===== src/rtl/syn_global_pkg.sv =====
// Shared types and defaults for the syn local-bus blocks.
package syn_global_pkg;

  typedef enum logic [1:0] {
    LB_IDLE  = 2'd0,
    LB_ISSUE = 2'd1,
    LB_WAIT  = 2'd2,
    LB_RESP  = 2'd3
  } lb_mstr_state_e;

  localparam int LB_TIMEOUT_CYC_DEF = 256;
  localparam int LB_WAIT_CNT_W      = 16;
  localparam int LB_TMO_CNT_W       = 8;

endpackage


===== src/rtl/syn_lb_mstr_if.sv =====
// Local-bus strobe/completion bundle; master drives strobes, slave drives completions.
interface syn_lb_intf #(
  parameter int DATA_W = 32,
  parameter int ADDR_W = 12
) ();

  logic              lb_rd_en;
  logic              lb_wr_en;
  logic [ADDR_W-1:0] lb_addr;
  logic [DATA_W-1:0] lb_wr_data;
  logic              lb_rd_valid;
  logic              lb_wr_valid;
  logic [DATA_W-1:0] lb_rd_data;

  modport master (
    output lb_rd_en, lb_wr_en, lb_addr, lb_wr_data,
    input  lb_rd_valid, lb_wr_valid, lb_rd_data
  );

  modport slave (
    input  lb_rd_en, lb_wr_en, lb_addr, lb_wr_data,
    output lb_rd_valid, lb_wr_valid, lb_rd_data
  );

endinterface


===== src/rtl/syn_lb_mstr.sv =====
// Single-outstanding local-bus master: command in, one-cycle strobe out,
// wait for matching completion or timeout, hold response until accepted.
module syn_lb_mstr
  import syn_global_pkg::*;
#(
  parameter int DATA_W      = 32,
  parameter int ADDR_W      = 12,
  parameter int TIMEOUT_CYC = LB_TIMEOUT_CYC_DEF
) (
  input  logic                    clk_ir,
  input  logic                    rst_sync_l,
  input  logic                    cmd_valid,
  output logic                    cmd_ready,
  input  logic                    cmd_rd_n_wr,
  input  logic [ADDR_W-1:0]       cmd_addr,
  input  logic [DATA_W-1:0]       cmd_wdata,
  output logic                    rsp_valid,
  input  logic                    rsp_ready,
  output logic [DATA_W-1:0]       rsp_rdata,
  output logic                    rsp_err,
  output logic [LB_TMO_CNT_W-1:0] timeout_cnt,
  syn_lb_intf.master              lb
);

  localparam logic [LB_WAIT_CNT_W-1:0] TMO_LIM = LB_WAIT_CNT_W'(TIMEOUT_CYC);

  lb_mstr_state_e           state, state_nxt;
  logic                     rd_q;
  logic [ADDR_W-1:0]        addr_q;
  logic [DATA_W-1:0]        wdata_q;
  logic [LB_WAIT_CNT_W-1:0] wait_cnt, cnt_nxt;
  logic                     accept, busy, cmpl, tmo;
  logic                     rd_en, wr_en;

  assign lb.lb_rd_en   = rd_en;
  assign lb.lb_wr_en   = wr_en;
  assign lb.lb_addr    = addr_q;
  assign lb.lb_wr_data = wdata_q;

  always_ff @(posedge clk_ir or negedge rst_sync_l) begin
    if (!rst_sync_l) state <= LB_IDLE;
    else             state <= state_nxt;
  end

  always_comb begin
    state_nxt = state;
    accept    = 1'b0;
    cmd_ready = 1'b0;
    rsp_valid = 1'b0;
    rd_en     = 1'b0;
    wr_en     = 1'b0;
    busy      = (state == LB_ISSUE) || (state == LB_WAIT);
    cnt_nxt   = wait_cnt + 1'b1;
    // only the valid matching the outstanding direction completes it
    cmpl      = busy && (rd_q ? lb.lb_rd_valid : lb.lb_wr_valid);
    // completion landing on the timeout cycle wins
    tmo       = busy && !cmpl && (cnt_nxt == TMO_LIM);
    unique case (state)
      LB_IDLE: begin
        cmd_ready = 1'b1;
        if (cmd_valid) begin
          accept    = 1'b1;
          state_nxt = LB_ISSUE;
        end
      end
      LB_ISSUE: begin
        rd_en     = rd_q;
        wr_en     = !rd_q;
        state_nxt = (cmpl || tmo) ? LB_RESP : LB_WAIT;
      end
      LB_WAIT: begin
        if (cmpl || tmo) state_nxt = LB_RESP;
      end
      LB_RESP: begin
        rsp_valid = 1'b1;
        if (rsp_ready) state_nxt = LB_IDLE;
      end
      default: state_nxt = LB_IDLE;
    endcase
  end

  always_ff @(posedge clk_ir or negedge rst_sync_l) begin
    if (!rst_sync_l) begin
      rd_q        <= 1'b0;
      addr_q      <= '0;
      wdata_q     <= '0;
      wait_cnt    <= '0;
      rsp_rdata   <= '0;
      rsp_err     <= 1'b0;
      timeout_cnt <= '0;
    end else begin
      if (accept) begin
        rd_q     <= cmd_rd_n_wr;
        addr_q   <= cmd_addr;
        wdata_q  <= cmd_wdata;
        wait_cnt <= '0;
      end else if (busy) begin
        wait_cnt <= cnt_nxt;
      end
      // response fields only move on completion/timeout, so stray valids can't touch them
      if (cmpl) begin
        rsp_rdata <= rd_q ? lb.lb_rd_data : '0;
        rsp_err   <= 1'b0;
      end else if (tmo) begin
        rsp_rdata <= '0;
        rsp_err   <= 1'b1;
        if (timeout_cnt != '1) timeout_cnt <= timeout_cnt + 1'b1;
      end
    end
  end

endmodule


===== src/flat_wrapper.sv =====
// flat-port wrapper written by rule: the top's interface ports become plain ports
module syn_lb_mstr_flat import syn_global_pkg::*;
#(
  parameter int DATA_W      = 32,
  parameter int ADDR_W      = 12,
  parameter int TIMEOUT_CYC = LB_TIMEOUT_CYC_DEF
)
  (clk_ir, rst_sync_l, cmd_valid, cmd_ready, cmd_rd_n_wr, cmd_addr, cmd_wdata, rsp_valid, rsp_ready, rsp_rdata, rsp_err, timeout_cnt, lb_lb_rd_en, lb_lb_wr_en, lb_lb_addr, lb_lb_wr_data, lb_lb_rd_valid, lb_lb_wr_valid, lb_lb_rd_data);
  syn_lb_intf #(.DATA_W(DATA_W), .ADDR_W(ADDR_W)) lb_i ();
  input  logic clk_ir;
  input  logic rst_sync_l;
  input  logic cmd_valid;
  output logic cmd_ready;
  input  logic cmd_rd_n_wr;
  input  logic [ADDR_W-1:0] cmd_addr;
  input  logic [DATA_W-1:0] cmd_wdata;
  output logic rsp_valid;
  input  logic rsp_ready;
  output logic [DATA_W-1:0] rsp_rdata;
  output logic rsp_err;
  output logic [LB_TMO_CNT_W-1:0] timeout_cnt;
  output wire logic [$bits(lb_i.lb_rd_en)-1:0] lb_lb_rd_en;
  output wire logic [$bits(lb_i.lb_wr_en)-1:0] lb_lb_wr_en;
  output wire logic [$bits(lb_i.lb_addr)-1:0] lb_lb_addr;
  output wire logic [$bits(lb_i.lb_wr_data)-1:0] lb_lb_wr_data;
  input wire logic [$bits(lb_i.lb_rd_valid)-1:0] lb_lb_rd_valid;
  input wire logic [$bits(lb_i.lb_wr_valid)-1:0] lb_lb_wr_valid;
  input wire logic [$bits(lb_i.lb_rd_data)-1:0] lb_lb_rd_data;
  assign lb_lb_rd_en = lb_i.lb_rd_en;
  assign lb_lb_wr_en = lb_i.lb_wr_en;
  assign lb_lb_addr = lb_i.lb_addr;
  assign lb_lb_wr_data = lb_i.lb_wr_data;
  assign lb_i.lb_rd_valid = lb_lb_rd_valid;
  assign lb_i.lb_wr_valid = lb_lb_wr_valid;
  assign lb_i.lb_rd_data = lb_lb_rd_data;
  syn_lb_mstr #(.DATA_W(DATA_W), .ADDR_W(ADDR_W), .TIMEOUT_CYC(TIMEOUT_CYC)) u_core (.clk_ir(clk_ir), .rst_sync_l(rst_sync_l), .cmd_valid(cmd_valid), .cmd_ready(cmd_ready), .cmd_rd_n_wr(cmd_rd_n_wr), .cmd_addr(cmd_addr), .cmd_wdata(cmd_wdata), .rsp_valid(rsp_valid), .rsp_ready(rsp_ready), .rsp_rdata(rsp_rdata), .rsp_err(rsp_err), .timeout_cnt(timeout_cnt), .lb(lb_i));
endmodule

===== config.mk =====
export PLATFORM = ihp-sg13g2
export DESIGN_NAME = syn_lb_mstr_flat
export DESIGN_NICKNAME = d
export VERILOG_FILES = /design/src/rtl/syn_global_pkg.sv /design/src/rtl/syn_lb_mstr_if.sv /design/src/rtl/syn_lb_mstr.sv /design/src/flat_wrapper.sv
export SDC_FILE = /design/constraint.sdc
export NUM_CORES = 1
export LEC_CHECK = 0
export BUFFER_PORTS_ARGS = -buffer_cell sg13g2_buf_2
export CAP_MARGIN = 20
export CORE_UTILIZATION = 35
export CTS_BUF_LIST = sg13g2_buf_4 sg13g2_buf_8
export DETAILED_ROUTE_END_ITERATION = 12
export GPL_ROUTABILITY_DRIVEN = 0
export PLACE_DENSITY = 0.6
export SLEW_MARGIN = 20
export SYNTH_ARGS = -nofsm -noshare
export SYNTH_HDL_FRONTEND = slang
export SYNTH_SLANG_ARGS = --single-unit

===== constraint.sdc =====
create_clock -name clk_ir -period 1.98 [get_ports clk_ir]
set_input_delay 0.198 -clock clk_ir [delete_from_list [all_inputs] [get_ports clk_ir]]
set_output_delay 0.198 -clock clk_ir [all_outputs]
set_load 0.01 [all_outputs]

* After elaboration in Yosys (flattened, before gate mapping)
Index checks and enable logic that the tools add are counted.
Operators by class: add/subtract/negate cells 2, multipliers 0, divide/modulo/power cells 0, magnitude comparators 0, eq/ne operators 8, shifts and indexed selects 0, mux-type cells 19, bitwise gates (word level) 1, reduce and logical (&&, ||, !) cells 12
Operators with widths (number):
- 32-bit two-way mux | 3
- 16-bit two-way mux | 2
- 16-bit by 1-bit adder with 16-bit output (second input constant) | 1
- 16-bit by 9-bit == test with 1-bit output (second input constant) | 1
- 1-bit two-way mux | 10
- 8-bit by 1-bit adder with 8-bit output (second input constant) | 1
- 8-bit != test (second input constant) | 1
- 2-bit case mux with 4 select lines | 1
- 2-bit two-way mux | 3
- 2-bit != test (second input constant) | 3
- 3-bit AND reduction | 2
- 2-bit == test (second input constant) | 2
- 2-bit nonzero test | 2
- 1-bit logical AND | 3
- 2-bit by 1-bit == test with 1-bit output (second input constant) | 1
- 1-bit logical NOT | 2
- 2-bit logical NOT | 1
- 1-bit logical OR | 2
- 1-bit NOT | 1
Word-level totals: flip-flop bits (word level) 104, latch bits 0, memory bits (writable) 0, ROM bits 0, output and inout port bits 89, word-level logic and storage cells 50, memories kept 0

* Logic depth before layout (Yosys ltp)
Gate-level depths: netlist of the first run.
depth after elaboration 9, depth in mapped cells 9

* Worst setup path after synthesis of the first run
No wires, ideal clock.
path kind register to register, from reg u_core.wait_cnt[3], to reg u_core.rsp_rdata[10], setup time 0.121 ns, arrival 1.226 ns, data required time 1.859 ns, setup slack 0.633 ns, cell stages (with the launch flop) 9, buffers on the path 3, path through dfrbpq_1 -> nand3_1 -> nor4_2 -> mux2_2 -> buf_8 -> o21ai_1 -> buf_4 -> buf_8 -> o21ai_1
On the way: longest elaborated chain between the ends 4
Ends and longest elaborated chain:
- start: declaration | RTL line syn_lb_mstr.sv:31 | logic [LB_WAIT_CNT_W-1:0] wait_cnt, cnt_nxt;
- start signal: assignment | RTL line syn_lb_mstr.sv:98 | wait_cnt <= cnt_nxt;
- 16-bit by 1-bit adder with 16-bit output | RTL line syn_lb_mstr.sv:53 | cnt_nxt = wait_cnt + 1'b1;
- 16-bit by 9-bit == test with 1-bit output | RTL line syn_lb_mstr.sv:57 | tmo = busy && !cmpl && (cnt_nxt == TMO_LIM);
- 1-bit logical AND | RTL line syn_lb_mstr.sv:57
- 2-bit nonzero test (no line)
- end signal: assignment | RTL line syn_lb_mstr.sv:102 | rsp_rdata <= rd_q ? lb.lb_rd_data : '0;
- end: declaration | RTL line syn_lb_mstr.sv:19 | output logic [DATA_W-1:0] rsp_rdata,
Every way passes these cells. A chain may end at the register's enable or synchronous reset.

* Worst setup path after layout of the first run
from reg u_core.wait_cnt[3], to reg u_core.rsp_rdata[16]
Same word-level chain as after synthesis.

==> results.toml, run 1 <==
[finish]
final_nets = 686
n_antenna_cell = 0
instances_no_fill = 609
design_area_sq_mm = 0.0102
final_common_cell = "buf_2"
layout_common_cells = "176 x buf_2, 104 x dfrbpq_1, 50 x nand2_1, 48 x o21ai_1, 47 x mux2_1"
n_fill_cell = 1318
multiInputGateArea_sq_mm = 0.00257
synthToLayoutAreaGrowth_pct = 25.8
seq_area_sq_mm = 0.00509
drive_above_1_share_pct = 32.5

[placed_design]
io_buffers = 171
hpwl_mm = 13.8
place_area_sq_mm = 0.00974
dp_cells = 584
place_ws_ps = 251

[sta]
hold_viol = 0
tns_ps = 0
fmax_mhz = 577
setup_viol = 0
fin_crit_sh_pct = 87.5
fin_skew_ps = 3.73
rsz0062_at_grt = "no"
fin_crit_ps = 1730
drv_fanout = 1
fin_ws_ps = 248
slew_violations = 0
tightest_slew_ps = 490
slew_headroom_pct = 80.4

[worst_setup_path]
arrival_ps = 1850
worstPathCellList = "nand3_1, nor4_2, mux2_2, o21ai_1, buf_2, o21ai_1"
worstPathMaxFanout = 8
critPathLaunchType = "flop"
crit_buf_inv = 1
end_kind = "flop"
cp_slowest_cell = "o21ai_1"
cp_slowest_stage_delay_ps = 400
crit_required_ps = 2090
cp_common_cell = "o21ai_1"
path_delay_family = "compound AO/OA/AOI/OAI gates"
worstSetupPathType = "flop to flop"

[routing]
drc = 0
viasPerCell = 5.54
wl_per_cell_um = 28.0
ant_nets = 0
drtPass1Iterations = 4
vias = 3375
drt_iter0_markers = 105
routed_wirelength_mm = 17.1

[power]
vdd_drop_max_mv = 8.94
cellPowerDensity_mw_per_mm2 = 698
leakage_nw = 822
finalPower_mw = 7.10

[clock_network]
h-tree-depth = 4
insertion_delay_ps = 230
cts_hold_buf = 0
cts.clk_slew.worst_paths_ps = 30
numCtsBuffers = 17
ctsRootBufferMaster = "buf_8"
ctsLongestPathBuffers = 2
cts.sinks = 104
cts_tree = "built"
postCtsSetupRepairBufs = 0
ctsResizeCount = 0

[grt]
grt_antenna_before_repair = 0
grt_pass1_vias = 3687
grtUsageTotal_pct = 6.41
grt_pass1_wl_mm = 25.3
grt_overflow = 0
grt_max_degree = 17

[floorplanning]
well_tap_count = 0
start_util_pct = 36.2
rows = 39
core-area_sq_mm = 0.0224
io_pins = 172
dieArea_sq_mm = 0.0350
die_x_um = 187
die_y_um = 187

[logic_synthesis]
netlist_instances = 391
yosysTopAreaCell = "dfrbpq_1"
synth-simple-area-share_pct = 11.8
syn_area_sq_mm = 0.00809
syn_nets = 474
yosys-mux-area-fraction_pct = 10.8
yosysSeqAreaShare_pct = 62.9
synth_top_area_share_pct = 62.9
yosys_register_bits = 104
synthFlopType = "dfrbpq_1"
yosysWarningCount = 1
synth_area_leaders = "dfrbpq_1 63%, mux2_1 11%, o21ai_1 5.4%, nand2_1 4.5%, inv_1 2.6%"
yosysUniqueCellTypes = 29
synth_comb_area_leader = "simple AND/OR/NAND/NOR gates"
avgSynthCellArea_sq_um = 20.7
synth_compound_area_share_pct = 6.25
synth_xor_area_share_pct = 2.87

[run_status]
outcome = "finished, violations left"
violations = "fanout limit"

[flow_run]
drv_cap = 0

[min_path]
hp-class = "primary input to flop"
Yosys cell counts (all sizes together), types with 4 or more instances:
cell,instances
xnor2,4
nor4,7
dfrbpq,104
inv,38
buf,19
o21ai,48
a21oi,5
nand3,11
nor3,8
nand4,5
xor2,12
mux2,48
nor2,17
nand2,51
worst reg2reg max path: stages (launching register included):
cell and delay (ps):
dfrbpq_1 230, nand3_1 220, nor4_2 220, mux2_2 220
o21ai_1 400, buf_2 250, o21ai_1 70
report_power, final:
| part | internal [mW] | switching, mW | total (mW) |
|---|---|---|---|
| logic | 0.893 | 0.909 | 1.80 |
| registers | 3.87 | 0.282 | 4.16 |
| clock network | 0.638 | 0.507 | 1.15 |
sequential cells by signal, indices dropped and copies added (netlist names):
name and count:
u_core.state 2, u_core.rsp_rdata 32, u_core.rd_q 1, u_core.lb.lb_addr 12, u_core.wait_cnt 16, u_core.lb.lb_wr_data 32
u_core.rsp_err 1, u_core.timeout_cnt 8
through the flow:
stage | utilization (%) | hold slack (ps)
final | 45.5 | 114
after global routing | 45.5 | 94.7
after global placement | 43.5 | 282
after CTS | 45.5 | 106
after floorplan | - | 273
after detailed placement | 43.5 | 287
final timing paths:
kind                                            start                    end  slack [ps]  depth (start not counted)
worst max-delay path               u_core.wait_cnt[3]   u_core.rsp_rdata[16]         250                          6
worst min-delay path                        rsp_ready        u_core.state[1]         110                          2
worst max register to register     u_core.wait_cnt[3]   u_core.rsp_rdata[16]         250                          6
worst min register to register  u_core.timeout_cnt[3]  u_core.timeout_cnt[3]         290                          1
max in group asynchronous                  rst_sync_l     u_core.wait_cnt[4]        1190                          4
min in group asynchronous                  rst_sync_l   u_core.rsp_rdata[11]         200                          1
routing by layer:
layer / GRT usage, % / part of all wire [%] / vias to the layer above / wire (um)
Metal4: 0 / 0.69 / 0 / 118
Metal5: 0 / 0 / - / 0
Metal1: - / - / 1817 / -
Metal3: 9.75 / 43 / 23 / 7360
Metal2: 16.6 / 56 / 1535 / 9600
cell type report:
| class | count | area share [%] |
|---|---|---|
| flip-flops and latches | 104 | 50.0 |
| multi-input cells | 230 | 25.2 |
| repair buffers | 212 | 18.3 |
| clock buffers | 17 | 3.94 |
| inverters | 38 | 2.03 |
| clock inverters | 8 | 0.428 |
kinds of logic (layout without fill, tap and decap cells):
group / count (synthesis) / after routing
flops: 104 / 104
mux: 48 / 48
compound gates: 55 / 55
simple gates: 111 / 111
xor+xnor: 16 / 16
buf+inv: 57 / 275
(Power assumes the default switching activity.)
==> inputs of run 2 (changes only) <==
--- a/config.mk
+++ b/config.mk
@@ -7,6 +7,7 @@
 export LEC_CHECK = 0
 export BUFFER_PORTS_ARGS = -buffer_cell sg13g2_buf_2
 export CAP_MARGIN = 20
+export CORE_MARGIN = 20
 export CORE_UTILIZATION = 35
 export CTS_BUF_LIST = sg13g2_buf_4 sg13g2_buf_8
 export DETAILED_ROUTE_END_ITERATION = 12
==> results.toml, run 2 (same netlist as run 1, synthesis figures left out) <==
[flow_run]
drv_cap = 0

[floorplanning]
die_x_um = 192
die_y_um = 192
rows = 39
core-area_sq_mm = 0.0224
well_tap_count = 0
io_pins = 172
dieArea_sq_mm = 0.0369
start_util_pct = 36.2

[clock_network]
insertion_delay_ps = 230
h-tree-depth = 4
cts.sinks = 104
cts_hold_buf = 0
ctsRootBufferMaster = "buf_8"
numCtsBuffers = 17
ctsLongestPathBuffers = 2
cts.clk_slew.worst_paths_ps = 30
ctsResizeCount = 0
cts_tree = "built"
postCtsSetupRepairBufs = 0

[sta]
fin_crit_ps = 1630
rsz0062_at_grt = "no"
slew_violations = 0
tns_ps = 0
fin_skew_ps = 3.60
setup_viol = 0
tightest_slew_ps = 401
fin_crit_sh_pct = 82.4
hold_viol = 0
hold_ws_ps = 113
slew_headroom_pct = 84.0
drv_fanout = 1
fmax_mhz = 613
fin_ws_ps = 349

[run_status]
violations = "fanout limit"
outcome = "finished, violations left"

[grt]
grt_overflow = 0
grt_pass1_vias = 3739
grt_pass1_wl_mm = 26.3
grt_antenna_before_repair = 0
grtUsageTotal_pct = 6.38
grt_max_degree = 17

[finish]
final_nets = 688
layout_common_cells = "174 x buf_2, 104 x dfrbpq_1, 50 x nand2_1, 48 x o21ai_1, 47 x mux2_1"
drive_above_1_share_pct = 32.1
n_antenna_cell = 0
final_common_cell = "buf_2"
synthToLayoutAreaGrowth_pct = 25.9

[placed_design]
place_ws_ps = 322
io_buffers = 171
hpwl_mm = 14.4

[power]
leakage_nw = 814
p_sw_share_pct = 24.1
power.clock.fraction_pct = 16.2
vdd_drop_max_mv = 10.8
seqPwrFrac_pct = 58.5
p_int_mw = 5.40
p_switching_mw = 1.72
combPwrFrac_pct = 25.4
cellPowerDensity_mw_per_mm2 = 698

[routing]
drc = 0
drtPass1Iterations = 4
drt_iter0_markers = 120
viasPerCell = 5.62
wl_per_cell_um = 28.9
vias = 3431
ant_nets = 0
routed_wirelength_mm = 17.6

[worst_setup_path]
cp_slowest_cell = "o21ai_1"
cp_slowest_stage_delay_ps = 280
end_kind = "flop"
crit_required_ps = 2090
cp_common_cell = "o21ai_1"
worstPathCellList = "nand3_1, nor4_2, mux2_2, o21ai_1, buf_1, o21ai_1"
critPathLaunchType = "flop"
worstPathMaxFanout = 8
arrival_ps = 1740
worstSetupPathType = "flop to flop"

[min_path]
hp-class = "primary input to flop"
run 2: cell types whose count changed in the layout (fill, tap and decap cells not counted), sizes merged:
cell  delta
buf      +2
run 2: area by class of cell:
class                   count  area (sq um)
clock buffers              17           401
clock inverters             8          43.5
fillers                  1352         12200
inverters                  38           207
multi-input cells         230          2570
flip-flops and latches    104          5090
repair buffers            214          1880
run 2: final timing paths:
check / startpoint / to / slack [ps] / cells after the start
worst min-delay path: rsp_ready / u_core.state[1] / 110 / 2
max in group asynchronous: rst_sync_l / u_core.lb.lb_addr[8] / 1230 / 3
worst min register to register: u_core.rsp_err / u_core.rsp_err / 290 / 2
worst max-delay path: u_core.wait_cnt[3] / u_core.rsp_rdata[14] / 350 / 6
worst max register to register: u_core.wait_cnt[3] / u_core.rsp_rdata[14] / 350 / 6
min in group asynchronous: rst_sync_l / u_core.wait_cnt[13] / 320 / 2
run 2: metal layers:
metal	wire, um	track usage (%)	vias up
Metal5	0	0	-
Metal2	10200	16.9	1586
Metal3	7320	9.43	22
Metal1	-	-	1823
Metal4	156	0.0856	0
run 2: power groups by stage:
stage / combinational [mW] / sequential, mW / clock [mW]
final: 1.80 / 4.16 / 1.15
after global routing: 1.99 / 4.22 / 1.25
after CTS: 1.84 / 4.17 / 1.17
after detailed placement: 1.82 / 4.19 / 0
after global placement: 1.81 / 4.17 / 0
after floorplan: 0.943 / 4.25 / 0
run 2: critical path: cells and delay by family (launching register included):
family          cells  cell delay [ps]
simple gates        2              440
compound gates      2              370
flops               1              240
buf+inv             1              240
mux                 1              220
run 2: metrics by stage:
stage          std cells  util [%]  power, mW  instance area [sq um]
2_1_floorplan        391         -       5.19                   8090
3_3_place_gp         586      43.6       5.99                   9750
3_5_place_dp         586      43.6       6.01                   9750
4_1_cts              611      45.6       7.18                  10200
5_1_grt              611      45.6       7.46                  10200
6_report             611      45.6       7.11                  10200
==> inputs of run 3 (changes only) <==
--- a/config.mk
+++ b/config.mk
@@ -5,6 +5,7 @@
 export SDC_FILE = /design/constraint.sdc
 export NUM_CORES = 1
 export LEC_CHECK = 0
+export ABC_AREA = 1
 export BUFFER_PORTS_ARGS = -buffer_cell sg13g2_buf_2
 export CAP_MARGIN = 20
 export CORE_MARGIN = 20
@@ -12,7 +13,7 @@
 export CTS_BUF_LIST = sg13g2_buf_4 sg13g2_buf_8
 export DETAILED_ROUTE_END_ITERATION = 12
 export GPL_ROUTABILITY_DRIVEN = 0
-export PLACE_DENSITY = 0.6
+export PLACE_DENSITY = 0.62
 export SLEW_MARGIN = 20
 export SYNTH_ARGS = -nofsm -noshare
 export SYNTH_HDL_FRONTEND = slang
==> constraint.sdc (replaced) <==
create_clock -name clk_ir -period 1.3 [get_ports clk_ir]
set_input_delay 0.13 -clock clk_ir [delete_from_list [all_inputs] [get_ports clk_ir]]
set_output_delay 0.13 -clock clk_ir [all_outputs]
set_load 0.01 [all_outputs]
==> results.toml, run 3 <==
[run_status]
outcome = "finished, violations left"
violations = "fanout limit, setup timing"

[worst_setup_path]
ff2ff_path_depth = 12
cp.depth = 12
crit_buf_inv = 3
worstPathMaxFanout = 8
worstPathCellList = "nand2_2, nor2_2, nand4_1, nor3_2, nand3_1, xnor2_1, inv_1, nand3_1, buf_8, buf_8, nand3_1, nand2_1"
r2r_end = "u_core.rsp_rdata[2]"
worstSetupPathType = "flop to flop"
crit_required_ps = 1410
cp_slowest_stage_delay_ps = 200
crit_path_start = "u_core.wait_cnt[0]"
cp_common_cell = "nand3_1"
critPathCapture = "u_core.rsp_rdata[2]"
cp_slowest_cell = "dfrbpq_2"
rr_startpoint = "u_core.wait_cnt[0]"
path_delay_family = "simple AND/OR/NAND/NOR gates"
critPathLaunchType = "flop"
r2r_slack_ps = -300
end_kind = "flop"
arrival_ps = 1700

[logic_synthesis]
yosysWarningCount = 1
synth_commonest_cells = "106 x nand2_1, 104 x dfrbpq_1, 52 x nand3_1, 44 x mux2_1, 27 x inv_1"
synth_area_leaders = "dfrbpq_1 62%, mux2_1 9.7%, nand2_1 9.4%, nand3_1 5.7%, inv_1 1.8%"
yosysTopAreaCell = "dfrbpq_1"
synthFlopType = "dfrbpq_1"
syn_nets = 510
yosysMostFrequentCell = "nand2_1"
yosysSeqAreaShare_pct = 62.0
synth_top_area_share_pct = 62.0
syn_area_sq_mm = 0.00822
yosys_register_bits = 104
netlist_instances = 427
yosysUniqueCellTypes = 24
avgSynthCellArea_sq_um = 19.3

[routing]
dr_wl_metal3_mm = 8.11
drc = 0
drt_iter0_markers = 114
ant_nets = 0
wl_per_cell_um = 26.1
drtPass1Iterations = 4
vias = 3822
routed_wirelength_mm = 19.0
wl_metal4_um = 166
metal2Wirelength_mm = 10.7
viasPerCell = 5.27

[finish]
drive_above_1_share_pct = 33.2
seq_area_sq_mm = 0.00510
instances_no_fill = 725
final_util_pct = 49.8
n_antenna_cell = 0
synthToLayoutAreaGrowth_pct = 36.4
design_area_sq_mm = 0.0112
final_common_cell = "buf_2"
n_fill_cell = 1309
final_nets = 795
layout_common_cells = "178 x buf_2, 101 x dfrbpq_1, 92 x nand2_1, 88 x buf_1, 52 x nand3_1"
multiInputGateArea_sq_mm = 0.00289

[sta]
hold_viol = 0
fin_crit_ps = 1600
rsz0062_at_grt = "yes"
fin_skew_ps = 6.63
setup_viol = 43
slew_headroom_pct = 90.9
slew_violations = 0
fin_crit_sh_pct = 123
fin_ws_ps = -296
fmax_mhz = 626
drv_fanout = 1
tightest_slew_ps = 229

[floorplanning]
core-area_sq_mm = 0.0225
die_x_um = 193
dieArea_sq_mm = 0.0373
well_tap_count = 0
io_pins = 172
rows = 39
die_y_um = 193
start_util_pct = 36.5

[power]
p_sw_share_pct = 25.4
seqPwrFrac_pct = 55.5
power.clock.fraction_pct = 14.8
combPwrFrac_pct = 29.7
finalPower_mw = 12.1
leakage_nw = 774
p_int_mw = 9.01
p_switching_mw = 3.07
vdd_drop_max_mv = 17.3
cellPowerDensity_mw_per_mm2 = 1080

[clock_network]
numCtsBuffers = 17
ctsLongestPathBuffers = 2
h-tree-depth = 4
cts.sinks = 104
cts_tree = "built"
insertion_delay_ps = 230
cts.clk_slew.worst_paths_ps = 30
ctsRootBufferMaster = "buf_8"

[placed_design]
place_ws_ps = -311
place_area_sq_mm = 0.0106
dp_cells = 686
hpwl_mm = 15.3
io_buffers = 171

[min_path]
hp-class = "primary input to flop"

[grt]
grt_pass1_vias = 4125
grt_antenna_before_repair = 0
grt_pass1_wl_mm = 28.7
grtUsageTotal_pct = 6.78
grt_max_degree = 17
grt_overflow = 0

[flow_run]
drv_cap = 0
[run 3: changes by cell type in the layout (fill, tap and decap cells not counted), moves of 5 or more]
cell | before | now
buf_1 | 39 | 88
buf_4 | 1 | 8
buf_8 | 17 | 26
nand2_1 | 50 | 92
nand2_2 | 1 | 16
nand3_1 | 11 | 52
nor3_2 | 0 | 6
nor4_1 | 5 | 0
o21ai_1 | 48 | 11
xnor2_1 | 4 | 9
xor2_1 | 12 | 3
[run 3: repair_timing]
item	4_1_cts	5_1_grt
endpoints found under the hold margin	0	0
setup buffers	7	3
hold buffers	0	0
pin swaps	19	16
gates resized for setup	11	12
setup endpoints to repair	42	49
cloned	0	0
[run 3: power groups by stage]
stage | clock network [mW] | logic (mW) | registers [mW]
2_1_floorplan | 0 | 1.52 | 6.90
3_3_place_gp | 0 | 3.49 | 6.73
3_5_place_dp | 0 | 3.57 | 6.74
4_1_cts | 1.84 | 3.59 | 6.72
5_1_grt | 1.96 | 3.97 | 6.82
6_report | 1.79 | 3.59 | 6.71
[run 3: area by class of cell]
type	count	share of cell area (%)
clock inverter	15	0.728
timing repair buffer	283	23.0
sequential	104	45.5
multi-input combinational	278	25.8
clock buffer	17	3.58
inverter	28	1.38
[run 3: metrics by stage]
stage | hold slack [ps] | setup TNS [ps]
CTS | 45.3 | -10640
finish | 59.2 | -11330
global placement | 279 | -6160
global route | 39.7 | -17150
floorplan | 212 | -3010
detailed placement | 285 | -10240
[run 3: cells by family after synthesis]
family,Yosys count,synth area share (%)
AND/OR/NAND/NOR,205,20.5
flip-flops,104,62.0
multiplexers,44,9.71
XOR/XNOR,12,2.12
AO/OA/AOI/OAI,17,1.99
buffers and inverters,45,3.66
[run 3: worst min path at each step]
stage / cells past startpoint / startpoint / to / slack (ps)
2_1_floorplan: 1 / cmd_valid / u_core.wait_cnt[7] / 210
3_3_place_gp: 2 / u_core.rsp_rdata[29] / u_core.rsp_rdata[29] / 280
3_5_place_dp: 2 / u_core.rsp_rdata[28] / u_core.rsp_rdata[28] / 280
4_1_cts: 2 / cmd_valid / u_core.wait_cnt[7] / 50
5_1_grt: 2 / cmd_valid / u_core.wait_cnt[7] / 40
6_report: 2 / cmd_valid / u_core.wait_cnt[7] / 60
[run 3: layer usage]
layer | up-vias | share of wire, % | track usage [%]
Metal1 | 2082 | - | -
Metal2 | 1696 | 56 | 17.2
Metal3 | 44 | 43 | 10.6
Metal4 | 0 | 0.88 | 0.0965
Metal5 | - | 0 | 0
